`config.mk`:
```
export PLATFORM = ihp-sg13g2
export DESIGN_NAME = alu_serial_ctrl_flat
export DESIGN_NICKNAME = d
export VERILOG_FILES = /design/src/rtl/alu_ctrl_pkg.sv /design/src/rtl/alu_serial_ctrl_if.sv /design/src/rtl/alu_bit_slice.sv /design/src/rtl/alu_serial_ctrl.sv /design/src/flat_wrapper.sv
export SDC_FILE = /design/constraint.sdc
export NUM_CORES = 1
export LEC_CHECK = 0
export ABC_AREA = 1
export BUFFER_PORTS_ARGS = -buffer_cell sg13g2_buf_2
export CORE_MARGIN = 25
export CORE_UTILIZATION = 55
export CTS_BUF_LIST = sg13g2_buf_8 sg13g2_buf_16
export DETAILED_ROUTE_END_ITERATION = 12
export PLACE_DENSITY = 0.82
export RECOVER_POWER = 100
export SLEW_MARGIN = 40
export SYNTH_ARGS = -nofsm -noshare
export SYNTH_HDL_FRONTEND = slang
export SYNTH_SLANG_ARGS = --single-unit
```
`constraint.sdc`:
```
create_clock -name clk -period 1.08 [get_ports clk]
set_input_delay 0.054 -clock clk [delete_from_list [all_inputs] [get_ports clk]]
set_output_delay 0.054 -clock clk [all_outputs]
set_load 0.1 [all_outputs]
```
`src/rtl/alu_ctrl_pkg.sv`:
```
// Shared definitions for the bit-serial ALU controller: opcodes, FSM state
// encoding and the rule for the carry that seeds the LSB slice.
package alu_ctrl_pkg;

  typedef enum logic [2:0] {
    OP_ZERO = 3'b000,
    OP_AND  = 3'b001,
    OP_OR   = 3'b010,
    OP_XOR  = 3'b011,
    OP_INC  = 3'b100,
    OP_SUB  = 3'b101,
    OP_ADD  = 3'b110,
    OP_ONES = 3'b111
  } op_e;

  typedef enum logic [1:0] {
    ST_IDLE = 2'b00,
    ST_RUN  = 2'b01,
    ST_DONE = 2'b10
  } state_e;

  // INC adds one to b through the carry chain; SUB/ADD take the external carry.
  function automatic logic init_carry(op_e op, logic cin);
    case (op)
      OP_INC:         init_carry = 1'b1;
      OP_SUB, OP_ADD: init_carry = cin;
      default:        init_carry = 1'b0;
    endcase
  endfunction

endpackage

```
`src/rtl/alu_serial_ctrl_if.sv`:
```
// Request/response bundle between a requester and the bit-serial ALU.
interface alu_serial_ctrl_if #(
  parameter int WIDTH = 8
);
  logic             start;
  logic             abort;
  logic [2:0]       sel;
  logic [WIDTH-1:0] a;
  logic [WIDTH-1:0] b;
  logic             cin;
  logic             busy;
  logic             done;
  logic [WIDTH-1:0] result;
  logic             cout;
  logic             zero;

  modport master (
    output start, abort, sel, a, b, cin,
    input  busy, done, result, cout, zero
  );

  modport slave (
    input  start, abort, sel, a, b, cin,
    output busy, done, result, cout, zero
  );
endinterface

```
`src/rtl/alu_bit_slice.sv`:
```
// One-bit ALU slice; purely combinational, chained through an external carry register.
import alu_ctrl_pkg::*;

module alu_bit_slice (
  input  op_e  sel,
  input  logic a,
  input  logic b,
  input  logic cin,
  output logic y,
  output logic cout
);

  logic b_inv;

  // NOTE: every output gets a default first so no path through the case infers a latch.
  always_comb begin
    y     = 1'b0;
    cout  = 1'b0;
    b_inv = ~b;
    case (sel)
      OP_ZERO: y = 1'b0;
      OP_AND:  y = a & b;
      OP_OR:   y = a | b;
      OP_XOR:  y = a ^ b;
      OP_INC: begin
        y    = b ^ cin;
        cout = b & cin;
      end
      OP_SUB: begin
        y    = a ^ b_inv ^ cin;
        cout = (a & b_inv) | (cin & (a ^ b_inv));
      end
      OP_ADD: begin
        y    = a ^ b ^ cin;
        cout = (a & b) | (cin & (a ^ b));
      end
      OP_ONES: y = 1'b1;
      default: y = 1'b0;
    endcase
  end

endmodule

```
`src/rtl/alu_serial_ctrl.sv`:
```
// Bit-serial ALU controller: latches operands on start, runs one slice per
// cycle LSB first, then presents result/cout/zero with a one-cycle done pulse.
import alu_ctrl_pkg::*;

module alu_serial_ctrl #(
  parameter int WIDTH = 8
) (
  input logic               clk,
  input logic               rst_n,
  alu_serial_ctrl_if.slave  bus
);

  localparam int            CW   = (WIDTH > 2) ? $clog2(WIDTH) : 1;
  localparam logic [CW-1:0] LAST = CW'(WIDTH - 1);

  state_e           state_q, state_d;
  op_e              sel_q, sel_d;
  logic [WIDTH-1:0] a_sh_q, a_sh_d;
  logic [WIDTH-1:0] b_sh_q, b_sh_d;
  logic [WIDTH-2:0] y_sh_q, y_sh_d;
  logic [CW-1:0]    count_q, count_d;
  logic             carry_q, carry_d;
  logic [WIDTH-1:0] result_q, result_d;
  logic             cout_q, cout_d;
  logic             zero_q, zero_d;

  logic             slice_y;
  logic             slice_cout;
  logic [WIDTH-1:0] y_next;

  alu_bit_slice u_slice (
    .sel  (sel_q),
    .a    (a_sh_q[0]),
    .b    (b_sh_q[0]),
    .cin  (carry_q),
    .y    (slice_y),
    .cout (slice_cout)
  );

  // The newest slice output enters at the top; after the last bit the
  // concatenation is the complete result in natural bit order.
  assign y_next = {slice_y, y_sh_q};

  always_comb begin
    state_d  = state_q;
    sel_d    = sel_q;
    a_sh_d   = a_sh_q;
    b_sh_d   = b_sh_q;
    y_sh_d   = y_sh_q;
    count_d  = count_q;
    carry_d  = carry_q;
    result_d = result_q;
    cout_d   = cout_q;
    zero_d   = zero_q;

    unique case (state_q)
      ST_IDLE: begin
        // start takes priority over abort here; abort only matters in RUN.
        if (bus.start) begin
          sel_d   = op_e'(bus.sel);
          a_sh_d  = bus.a;
          b_sh_d  = bus.b;
          carry_d = init_carry(op_e'(bus.sel), bus.cin);
          count_d = '0;
          state_d = ST_RUN;
        end
      end
      ST_RUN: begin
        if (bus.abort) begin
          state_d = ST_IDLE;
        end else begin
          a_sh_d  = a_sh_q >> 1;
          b_sh_d  = b_sh_q >> 1;
          y_sh_d  = y_next[WIDTH-1:1];
          carry_d = slice_cout;
          count_d = count_q + 1'b1;
          if (count_q == LAST) begin
            state_d  = ST_DONE;
            result_d = y_next;
            cout_d   = slice_cout;
            zero_d   = (y_next == '0);
          end
        end
      end
      ST_DONE: state_d = ST_IDLE;
      default: state_d = ST_IDLE;
    endcase
  end

  // NOTE: sequential state uses non-blocking assignments so every flop samples pre-edge values.
  // NOTE: all registers, including the operand shifters, reset to known values;
  // zero resets high because the reset result is all zeros.
  always_ff @(posedge clk or negedge rst_n) begin
    if (!rst_n) begin
      state_q  <= ST_IDLE;
      sel_q    <= OP_ZERO;
      a_sh_q   <= '0;
      b_sh_q   <= '0;
      y_sh_q   <= '0;
      count_q  <= '0;
      carry_q  <= 1'b0;
      result_q <= '0;
      cout_q   <= 1'b0;
      zero_q   <= 1'b1;
    end else begin
      state_q  <= state_d;
      sel_q    <= sel_d;
      a_sh_q   <= a_sh_d;
      b_sh_q   <= b_sh_d;
      y_sh_q   <= y_sh_d;
      count_q  <= count_d;
      carry_q  <= carry_d;
      result_q <= result_d;
      cout_q   <= cout_d;
      zero_q   <= zero_d;
    end
  end

  assign bus.busy   = (state_q != ST_IDLE);
  assign bus.done   = (state_q == ST_DONE);
  assign bus.result = result_q;
  assign bus.cout   = cout_q;
  assign bus.zero   = zero_q;

endmodule

```
`src/flat_wrapper.sv`:
```
// flat-port wrapper written by rule: the top's interface ports become plain ports
module alu_serial_ctrl_flat 
#(
  parameter int WIDTH = 8
)
  (clk, rst_n, bus_start, bus_abort, bus_sel, bus_a, bus_b, bus_cin, bus_busy, bus_done, bus_result, bus_cout, bus_zero);
  alu_serial_ctrl_if #(.WIDTH(WIDTH)) bus_i ();
  input logic clk;
  input logic rst_n;
  input wire logic [$bits(bus_i.start)-1:0] bus_start;
  input wire logic [$bits(bus_i.abort)-1:0] bus_abort;
  input wire logic [$bits(bus_i.sel)-1:0] bus_sel;
  input wire logic [$bits(bus_i.a)-1:0] bus_a;
  input wire logic [$bits(bus_i.b)-1:0] bus_b;
  input wire logic [$bits(bus_i.cin)-1:0] bus_cin;
  output wire logic [$bits(bus_i.busy)-1:0] bus_busy;
  output wire logic [$bits(bus_i.done)-1:0] bus_done;
  output wire logic [$bits(bus_i.result)-1:0] bus_result;
  output wire logic [$bits(bus_i.cout)-1:0] bus_cout;
  output wire logic [$bits(bus_i.zero)-1:0] bus_zero;
  assign bus_i.start = bus_start;
  assign bus_i.abort = bus_abort;
  assign bus_i.sel = bus_sel;
  assign bus_i.a = bus_a;
  assign bus_i.b = bus_b;
  assign bus_i.cin = bus_cin;
  assign bus_busy = bus_i.busy;
  assign bus_done = bus_i.done;
  assign bus_result = bus_i.result;
  assign bus_cout = bus_i.cout;
  assign bus_zero = bus_i.zero;
  alu_serial_ctrl #(.WIDTH(WIDTH)) u_core (.clk(clk), .rst_n(rst_n), .bus(bus_i));
endmodule
```
Yosys cells after proc, flatten, opt, wreduce, memory -nomap -nowiden
Cells that the tools add are included.

storage, ports and cells
  flip-flop bits (word level) = 42
  bits of input ports = 24
  output and inout bits = 12
  logic and storage cells = 72

operators by class
  add/subtract/negate cells = 1
  equality and inequality tests = 16
  mux-type cells = 19
  bitwise gates (word level) = 15
  reduce and logical (&&, ||, !) cells = 11

operator list
  operator                                                                number
  8-bit 2-to-1 mux                                                        4
  8-bit one-hot mux with 2 select lines                                   2
  3-bit equality test (second input constant)                             8
  8-bit zero test                                                         1
  1-bit one-hot mux with 8 select lines                                   1
  3-bit by 2-bit equality test with 1-bit output (second input constant)  2
  2-bit 2-to-1 mux                                                        3
  3-bit 2-to-1 mux                                                        2
  3-bit one-hot mux with 2 select lines                                   1
  2-bit AND reduction                                                     3
  3-bit AND reduction                                                     2
  1-bit bitwise AND                                                       5
  1-bit bitwise XOR                                                       5
  2-bit != test (second input constant)                                   2
  1-bit one-hot mux with 2 select lines                                   2
  2-bit one-hot mux with 2 select lines                                   1
  2-bit nonzero test                                                      2
  3-bit by 1-bit adder with 3-bit output (second input constant)          1
  3-bit by 1-bit equality test with 1-bit output (second input constant)  1
  3-bit zero test                                                         1
  3-bit by 2-bit != test with 1-bit output (second input constant)        1
  1-bit bitwise OR                                                        3
  1-bit one-hot mux with 3 select lines                                   1
  2-bit by 1-bit equality test with 1-bit output (second input constant)  1
  5 further kinds                                                         7

Longest topological paths before layout
Gate-level depths: netlist of run 1.

  word-level depth = 7
  mapped depth = 9

By module
Synthesis of run 1 repeated with hierarchy kept, for this count alone.

unflattened totals
  cells, all modules = 246
  area, all modules = 3803.0 µm²

by module, submodules not included
  module           times used  cells an instance  area an instance (µm²)  sequential area each (µm²)
  alu_serial_ctrl  1           213                3501.8                  2057.5
  alu_bit_slice    1           33                 301.2                   0.0

Worst setup path before layout of run 1
Ideal clock, no wire load.

  path type = reg2reg
  from = register u_core.state_q[0]
  to = register u_core.a_sh_q[0]
  setup time = 0.128 ns
  data arrival time = 1.259 ns
  data required time = 0.952 ns
  path slack = -0.307 ns
  cell stages (with the launch flop) = 8
  cell sequence = dfrbpq_1 -> inv_1 -> nand2_1 -> nor2b_1 -> buf_2 -> nor2_2 -> buf_1 -> o21ai_1

between the ends
  word-level cells in the longest chain between the ends = 3
  elaborated cells on any way between the ends = 7

RTL lines
  what                                                                               RTL line                RTL
  start: declaration                                                                 alu_serial_ctrl.sv:16   state_e state_q, state_d;
  start signal: assignment                                                           alu_serial_ctrl.sv:106  state_q <= state_d;
  2-bit by 1-bit equality test with 1-bit output or 2-bit zero test (tied branches)  alu_serial_ctrl.sv:56   unique case (state_q)
  2-bit != test (no source line) or 2-bit nonzero test (tied branches)               -
  3-bit AND reduction (no source line)                                               -
  end signal: assignment                                                             alu_serial_ctrl.sv:108  a_sh_q <= a_sh_d;
  end: declaration                                                                   alu_serial_ctrl.sv:18   logic [WIDTH-1:0] a_sh_q, a_sh_d;

Several ways; a longest one is shown, not always the timed one.
A chain may end at the register's enable or synchronous reset.

Worst setup path after layout of run 1
  from = register u_core.b_sh_q[0]
  to = register u_core.result_q[7] (netlist: u_core.bus.result[7])

between the ends
  word-level cells in the longest chain between the ends = 4
  elaborated cells on any way between the ends = 9

RTL lines
  what                                       RTL line                RTL
  start: declaration                         alu_serial_ctrl.sv:19   logic [WIDTH-1:0] b_sh_q, b_sh_d;
  start signal: assignment                   alu_serial_ctrl.sv:109  b_sh_q <= b_sh_d;
  1-bit inverter                             alu_bit_slice.sv:19     b_inv = ~b;
  1-bit bitwise XOR (2 in series)            alu_bit_slice.sv:30     y = a ^ b_inv ^ cin;
  1-bit one-hot mux with 8 select lines (*)  alu_bit_slice.sv:20     case (sel)
  end signal: assignment                     alu_serial_ctrl.sv:113  result_q <= result_d;
  end: declaration                           alu_serial_ctrl.sv:23   logic [WIDTH-1:0] result_q, result_d;

Mark *: on every way between the ends. The rest lies on a longest branch, timed or not.

==> run metrics, run 1 <==
max-fanout violation count=0; DP Wirelength=~4900 µm; status=finished clean; Initial Util=0.567; Slew HR=0.827; first-pass GRT wire length=10200 µm; Worst-path clk slew=approximately 0.030 ns; Core Util, Final=0.676; Post-CTS Hold Buffers=0; die height=between 100 and 150 µm; worst min-delay path class=in -> reg; Final Hold Viols=0; gr usage total=0.0521; Reg-to-Reg End=u_core.bus.result[7]$_DFFE_PN0P_; Layout Skew=approximately 0.0039 ns; Synth Warn #=1; Filler Cells Inserted=between 300 and 400; CP max FO=5; Yosys cell types=22; Arr. time, crit path=around 1.1 ns; largest net degree at the start of global routing=9; Avg Inst Size Synth=15.7 µm²; hold depth=3; Buffers on Ports=35; Worst EP required=between 1 and 1.5 ns; share of layout cells above drive strength 1=0.150; cell area after synthesis=about 3600 µm²; antenna violations before repair=0; Pwr per Cell Area=between 1000 and 1500 nW/µm²; endpoints failing setup=0; LEAKAGE=around 0.15 µW; RSZ-0062 raised after global routing=true; CP Launch Type=flip-flop; IO Pins=36; Pre-antenna DRT Iters=4; CTS HTree Levels=3; critical path type=reg -> reg; crit path time final=roughly 1 ns; Final #Nets=320; fmax=~1000 MHz; vias=about 1.7k; # diodes=0; Reg-to-Reg Start=u_core.b_sh_q[0]$_DFFE_PN0P_; Tap Count=0; die area=17200 µm²; Max-Cap Viols=0; Root Driver=buf_8; Slew @ Worst Pin=~0.43 ns; CTS Sinks=42; ANT nets after route=0; chip width=131 µm; vias in the first global route=1693; routability cong.=0.473; Min Hold Slack=between 0.05 and 0.06 ns; Reg2Reg Setup Slack=approximately 0.084 ns; initial DRC count=51; Seq/Total Area, Yosys=0.570; Avg Vias per Cell=~5.6; drt wl/cell=21.0 µm; Crit. End Element=flip-flop; CTS tree=built; worst setup path endpoint=u_core.bus.result[7]$_DFFE_PN0P_; syn_nets=between 200 and 300; final worst path period share=0.922; Rows=21; Worst-Skew Late Latency=around 0.17 ns; worst setup path start=u_core.b_sh_q[0]$_DFFE_PN0P_; total gr overflow=0; Total Wirelength=6310 µm; TritonCTS Buffers=9; Residual DRC=0; Slew Limit Fails=0; Core Footprint=roughly 6400 µm²; Peak VDD IR=just over 8 mV; cells after synthesis=230; Reg2Reg Depth=8; deepest clock path buffer count=2; Area growth syn-to-layout=19.2%; FF+latch count, synth=42
-- how the worst min path moves through the flow --
stage | to | slack [ns] | from
4_1_cts | u_core.bus.result[7]$_DFFE_PN0P_ | 0.05 | rst_n
3_3_place_gp | u_core.b_sh_q[7]$_DFFE_PN0P_ | 0.22 | bus_b[7]
2_1_floorplan | u_core.a_sh_q[0]$_DFFE_PN0P_ | 0.15 | rst_n
6_report | u_core.b_sh_q[7]$_DFFE_PN0P_ | 0.05 | bus_b[7]
5_1_grt | u_core.b_sh_q[7]$_DFFE_PN0P_ | 0.05 | bus_b[7]
3_5_place_dp | u_core.bus.result[7]$_DFFE_PN0P_ | 0.23 | rst_n
-- layout make-up --
| type | instances | area [µm²] | area share |
|---|---|---|---|
| sequential | 42 | 2060 | 0.480 |
| multi-input combinational | 154 | 1340 | 0.312 |
| timing repair buffer | 65 | 519 | 0.121 |
| clock buffer | 9 | 212 | 0.0493 |
| inverter | 24 | 132 | 0.0308 |
| clock inverter | 6 | 32.7 | 0.00759 |
-- power breakdown --
group	total (µW)	switching [µW]	internal, µW
registers	3220	253	2970
clock network	1030	405	628
logic	1640	1110	531
-- kinds of logic (layout without fill, tap and decap cells) --
family                    after synthesis  after routing  synth area share
buffers and inverters                  34            104            0.0598
xor gates and xnor gates                2              2           0.00804
and+or+nand+nor                        91             91             0.205
DFF                                    42             42             0.570
AOI/OAI and AO/OA                      60             60             0.152
muxes                                   1              1           0.00503
-- timing repair --
item                                    in CTS  in global routing
setup buffers                                0                  1
resized for setup                            1                  5
pin swaps                                    0                  1
endpoints found under the setup margin       1                 12
-- state kept, by name, summed over array words and instances, names as in the netlist --
name,flops
u_core.b_sh_q,8
u_core.state_q,2
u_core.bus.result,8
u_core.bus.cout,1
u_core.count_q,3
u_core.bus.zero,1
u_core.sel_q,3
u_core.y_sh_q,7
u_core.a_sh_q,8
u_core.carry_q,1
-- cells in the final DEF (no fill, tap or decap), drive strengths merged --
cell type | Yosys | layout
nor3 | 3 | 3
nor4 | 1 | 1
nand4 | 3 | 3
nand3b | 1 | 1
inv | 24 | 30
nand2 | 50 | 50
dfrbpq | 42 | 42
mux2 | 1 | 1
xnor2 | 1 | 1
a21oi | 10 | 10
nand2b | 11 | 11
nor2 | 11 | 11
nor2b | 1 | 1
a21o | 1 | 1
o21ai | 49 | 49
nand3 | 10 | 10
xor2 | 1 | 1
buf | 10 | 74
-- worst max-delay path: stages, from the launching register on --
cell and delay [ns]:
dfrbpq_1 0.25, xor2_1 0.19, nand2_1 0.08, nand2_1 0.05
nand2_1 0.05, nand2_1 0.04, nand3_1 0.09, nand3_1 0.08
nand2_1 0.05
-- layer usage --
layer | vias to the layer above | wire (µm) | GRT usage
Metal1 | 931 | - | -
Metal2 | 739 | 3580 | 0.134
Metal3 | 19 | 2680 | 0.0804
Metal4 | 0 | 56 | 0
Metal5 | - | 0 | 0
-- cell usage after synthesis --
master	n	area, µm²
nand3_1	10	90.7
buf_4	1	14.5
o21ai_1	49	445
nand4_1	3	32.7
nor2_2	3	32.7
nand2_2	1	10.9
a21oi_1	10	90.7
inv_1	24	131
nand2b_1	11	99.8
nor2_1	8	58.1
xnor2_1	1	14.5
mux2_1	1	18.1
nand2_1	49	356
a21o_1	1	12.7
buf_2	3	27.2
xor2_1	1	14.5
nand3b_1	1	12.7
nor3_1	3	27.2
dfrbpq_1	42	2060
buf_1	6	43.5
nor2b_1	1	9.07
nor4_1	1	10.9
-- stage by stage --
stage	TNS, ns	std cells	area (µm²)	total power, µW	setup slack (ns)
after floorplan	-0.242	230	3670	4510	-0.0150
after global placement	0	284	4080	4840	0.0806
after detailed placement	0	284	4080	4890	0.0327
after CTS	0	299	4320	5940	0.0434
after global routing	-0.0394	300	4300	6210	-0.0196
final	0	300	4300	5900	0.0842
Note: power is estimated with default switching activity, not from simulation.
==> inputs of run 2 (changes only) <==
--- a/config.mk
+++ b/config.mk
@@ -9,5 +9,6 @@
 export BUFFER_PORTS_ARGS = -buffer_cell sg13g2_buf_2
-export CORE_MARGIN = 25
+export CORE_MARGIN = 35
 export CORE_UTILIZATION = 55
 export CTS_BUF_LIST = sg13g2_buf_8 sg13g2_buf_16
+export CTS_CLUSTER_SIZE = 5
 export DETAILED_ROUTE_END_ITERATION = 12
==> constraint.sdc (replaced) <==
create_clock -name clk -period 1.08 [get_ports clk]
set_input_delay 0.216 -clock clk [delete_from_list [all_inputs] [get_ports clk]]
set_output_delay 0.216 -clock clk [all_outputs]
set_load 0.1 [all_outputs]
==> run 2 against run 1 <==
Final cell count is 1.3% higher; die area is 33% higher; first-iteration DRC count is 140% higher; non-clock buffer count is 3 higher; sequential cell count stayed put; register-to-register slack worse by 0.02 ns; highest routed layer unchanged; fmax is 1.7% lower; largest power group unchanged.
==> run metrics, run 2 (same netlist as run 1, synthesis figures left out) <==
RSZ-0062 raised after global routing=false; Tap Count=0 (unchanged); Metal2 Use GR=0.118 (-0.0162); final worst slack=0.0674 ns (-0.0169 ns); most frequent cells in the layout=o21ai_1 (49), nand2_1 (47), dfrbpq_1 (39); pre-CTS setup slack=0.0107 ns (-0.0219 ns); CP most frequent cell=nor2_2; Worst-path clk slew=0.03 ns (about the same); initial DRC count=124 (+140%); chip width=151 µm (+15%); CP max stage delay=0.19 ns (-0.06 ns); # diodes=0 (unchanged); Final #Nets=323 (+0.94%); critical path type=reg -> reg; Buffers on Ports=35 (unchanged); Worst EP required=1.11 ns (-0.02 ns); Worst-Skew Late Latency=0.17 ns (about the same); max-fanout violation count=0 (unchanged); final worst path period share=0.938 (+0.0156); WP buf/inv=3 (+3); Layout Skew=0.00258 ns (-0.00129 ns); Area growth syn-to-layout=21.0%; Slew Limit Fails=0 (unchanged); LEAKAGE=0.132 µW (-14%); Max-Cap Viols=0 (unchanged); fmax=988 MHz (-1.7%); Peak VDD IR=8.62 mV (+6.7%); TritonCTS Buffers=9 (unchanged); worst path cell trace=inv_2, nor2_2, inv_1, nor2_2, nand2_2, buf_1, o21ai_1; Rows=20 (-4.8%); Slew HR=0.822 (-0.00534); Core Footprint=6100 µm² (-4.2%); crit path time final=1.01 ns (+0.0169 ns); Residual DRC=0 (unchanged); Largest delay share family, worst path=simple AND/OR/NAND/NOR gates; Avg Vias per Cell=5.59 (-0.79%); vias in the first global route=1694 (+0.059%); gr usage total=0.0438 (-0.00833); ANT nets after route=0 (unchanged); CP max FO=8 (+3); Metal4 Resource Use GR=0 (unchanged); antenna violations before repair=0 (unchanged); Final Hold Viols=0 (unchanged); status=finished clean; first-pass GRT wire length=10900 µm (+7.3%); Arr. time, crit path=1.04 ns (about the same); die area=22800 µm² (+33%); endpoints failing setup=0 (unchanged); Pwr per Cell Area=1380 nW/µm² (+0.53%); Pre-antenna DRT Iters=4 (unchanged); Initial Util=0.592 (+0.0248); vias=1698 (+0.53%); deepest clock path buffer count=2 (unchanged); CP Launch Type=flip-flop; die height=151 µm (+15%); worst min-delay path class=in -> reg; Total Power=6020 µW (+2.1%); WL Metal3=2820 µm (+5.1%); commonest non-fill, non-tap cell in the layout=o21ai_1; total gr overflow=0 (unchanged); Post-CTS Hold Buffers=0 (unchanged); CTS HTree Levels=3 (unchanged); largest net degree at the start of global routing=9 (unchanged); IO Pins=36 (unchanged); Metal3 global-route usage=0.0631 (-0.0173); total negative setup slack=0 ns (unchanged); Top Usage Layer GRT=Metal2; CTS Sinks=42 (unchanged); Slew @ Worst Pin=0.447 ns (+0.0134 ns); routability cong.=0.488 (+3.2%); Crit. End Element=flip-flop; Root Driver=buf_8; Total Wirelength=7160 µm (+13%); share of layout cells above drive strength 1=0.174 (+0.0243); CTS tree=built; Metal4 wire length=135 µm (+140%); slowest CP cell=dfrbpq_1; drt wl/cell=23.6 µm (+12%); WL Metal2=4210 µm (+18%); DP Wirelength=5570 µm (+13%); Core Util, Final=0.716 (+0.0403)
==> run 2: changes by cell type in the layout (fill, tap and decap cells not counted), sizes merged <==
cell	delta
buf	+3
inv	+1
==> run 2: repair_timing <==
| item | CTS | global route |
|---|---|---|
| gates resized for setup | 1 | 12 |
| setup buffers | 0 | 7 |
| setup endpoints to repair | 1 | 17 |
| pin swaps | 0 | 4 |
| gates cloned | 0 | 0 |
==> run 2: metrics by stage <==
stage | cell area (µm²) | hold slack (ns) | instances
floorplan | 3670 | 0.265 | 230
global placement | 4080 | 0.276 | 281
detailed placement | 4080 | 0.281 | 281
CTS | 4340 | 0.206 | 297
global route | 4370 | 0.209 | 304
finish | 4370 | 0.212 | 304
==> run 2: path summary, 6_finish.rpt <==
check	start	end	slack, ns	cells after the start
setup / recovery	u_core.state_q[0]$_DFFE_PN0P_	u_core.bus.result[5]$_DFFE_PN0P_	0.07	7
hold / removal	bus_b[7]	u_core.b_sh_q[7]$_DFFE_PN0P_	0.21	3
setup reg to reg	u_core.state_q[0]$_DFFE_PN0P_	u_core.bus.result[5]$_DFFE_PN0P_	0.07	7
hold reg to reg	u_core.b_sh_q[4]$_DFFE_PN0P_	u_core.b_sh_q[4]$_DFFE_PN0P_	0.29	2
max in group asynchronous	rst_n	u_core.a_sh_q[7]$_DFFE_PN0P_	0.21	3
min in group asynchronous	rst_n	u_core.y_sh_q[5]$_DFFE_PN0P_	0.33	1
==> run 2: final cells by class <==
cell class	count	area [µm²]
fill	295	1730
clock buffer	9	212
clock inverter	7	38.1
inverter	24	140
sequential	42	2060
timing repair buffer	68	572
multi-input combinational	154	1340
==> run 2: routing by layer <==
metal,vias up,share of wire
Metal1,931,-
Metal2,736,0.59
Metal3,31,0.39
Metal4,0,0.019
Metal5,-,0
==> run 2: power by group <==
part | switching, µW | total [µW] | internal, µW
combinational | 1170 | 1750 | 578
sequential | 257 | 3230 | 2970
clock | 410 | 1040 | 631
==> run 2: tightest hold or removal path, stage by stage <==
cell     delay, ns
buf_2         0.06
nand2_1       0.04
o21ai_1       0.04
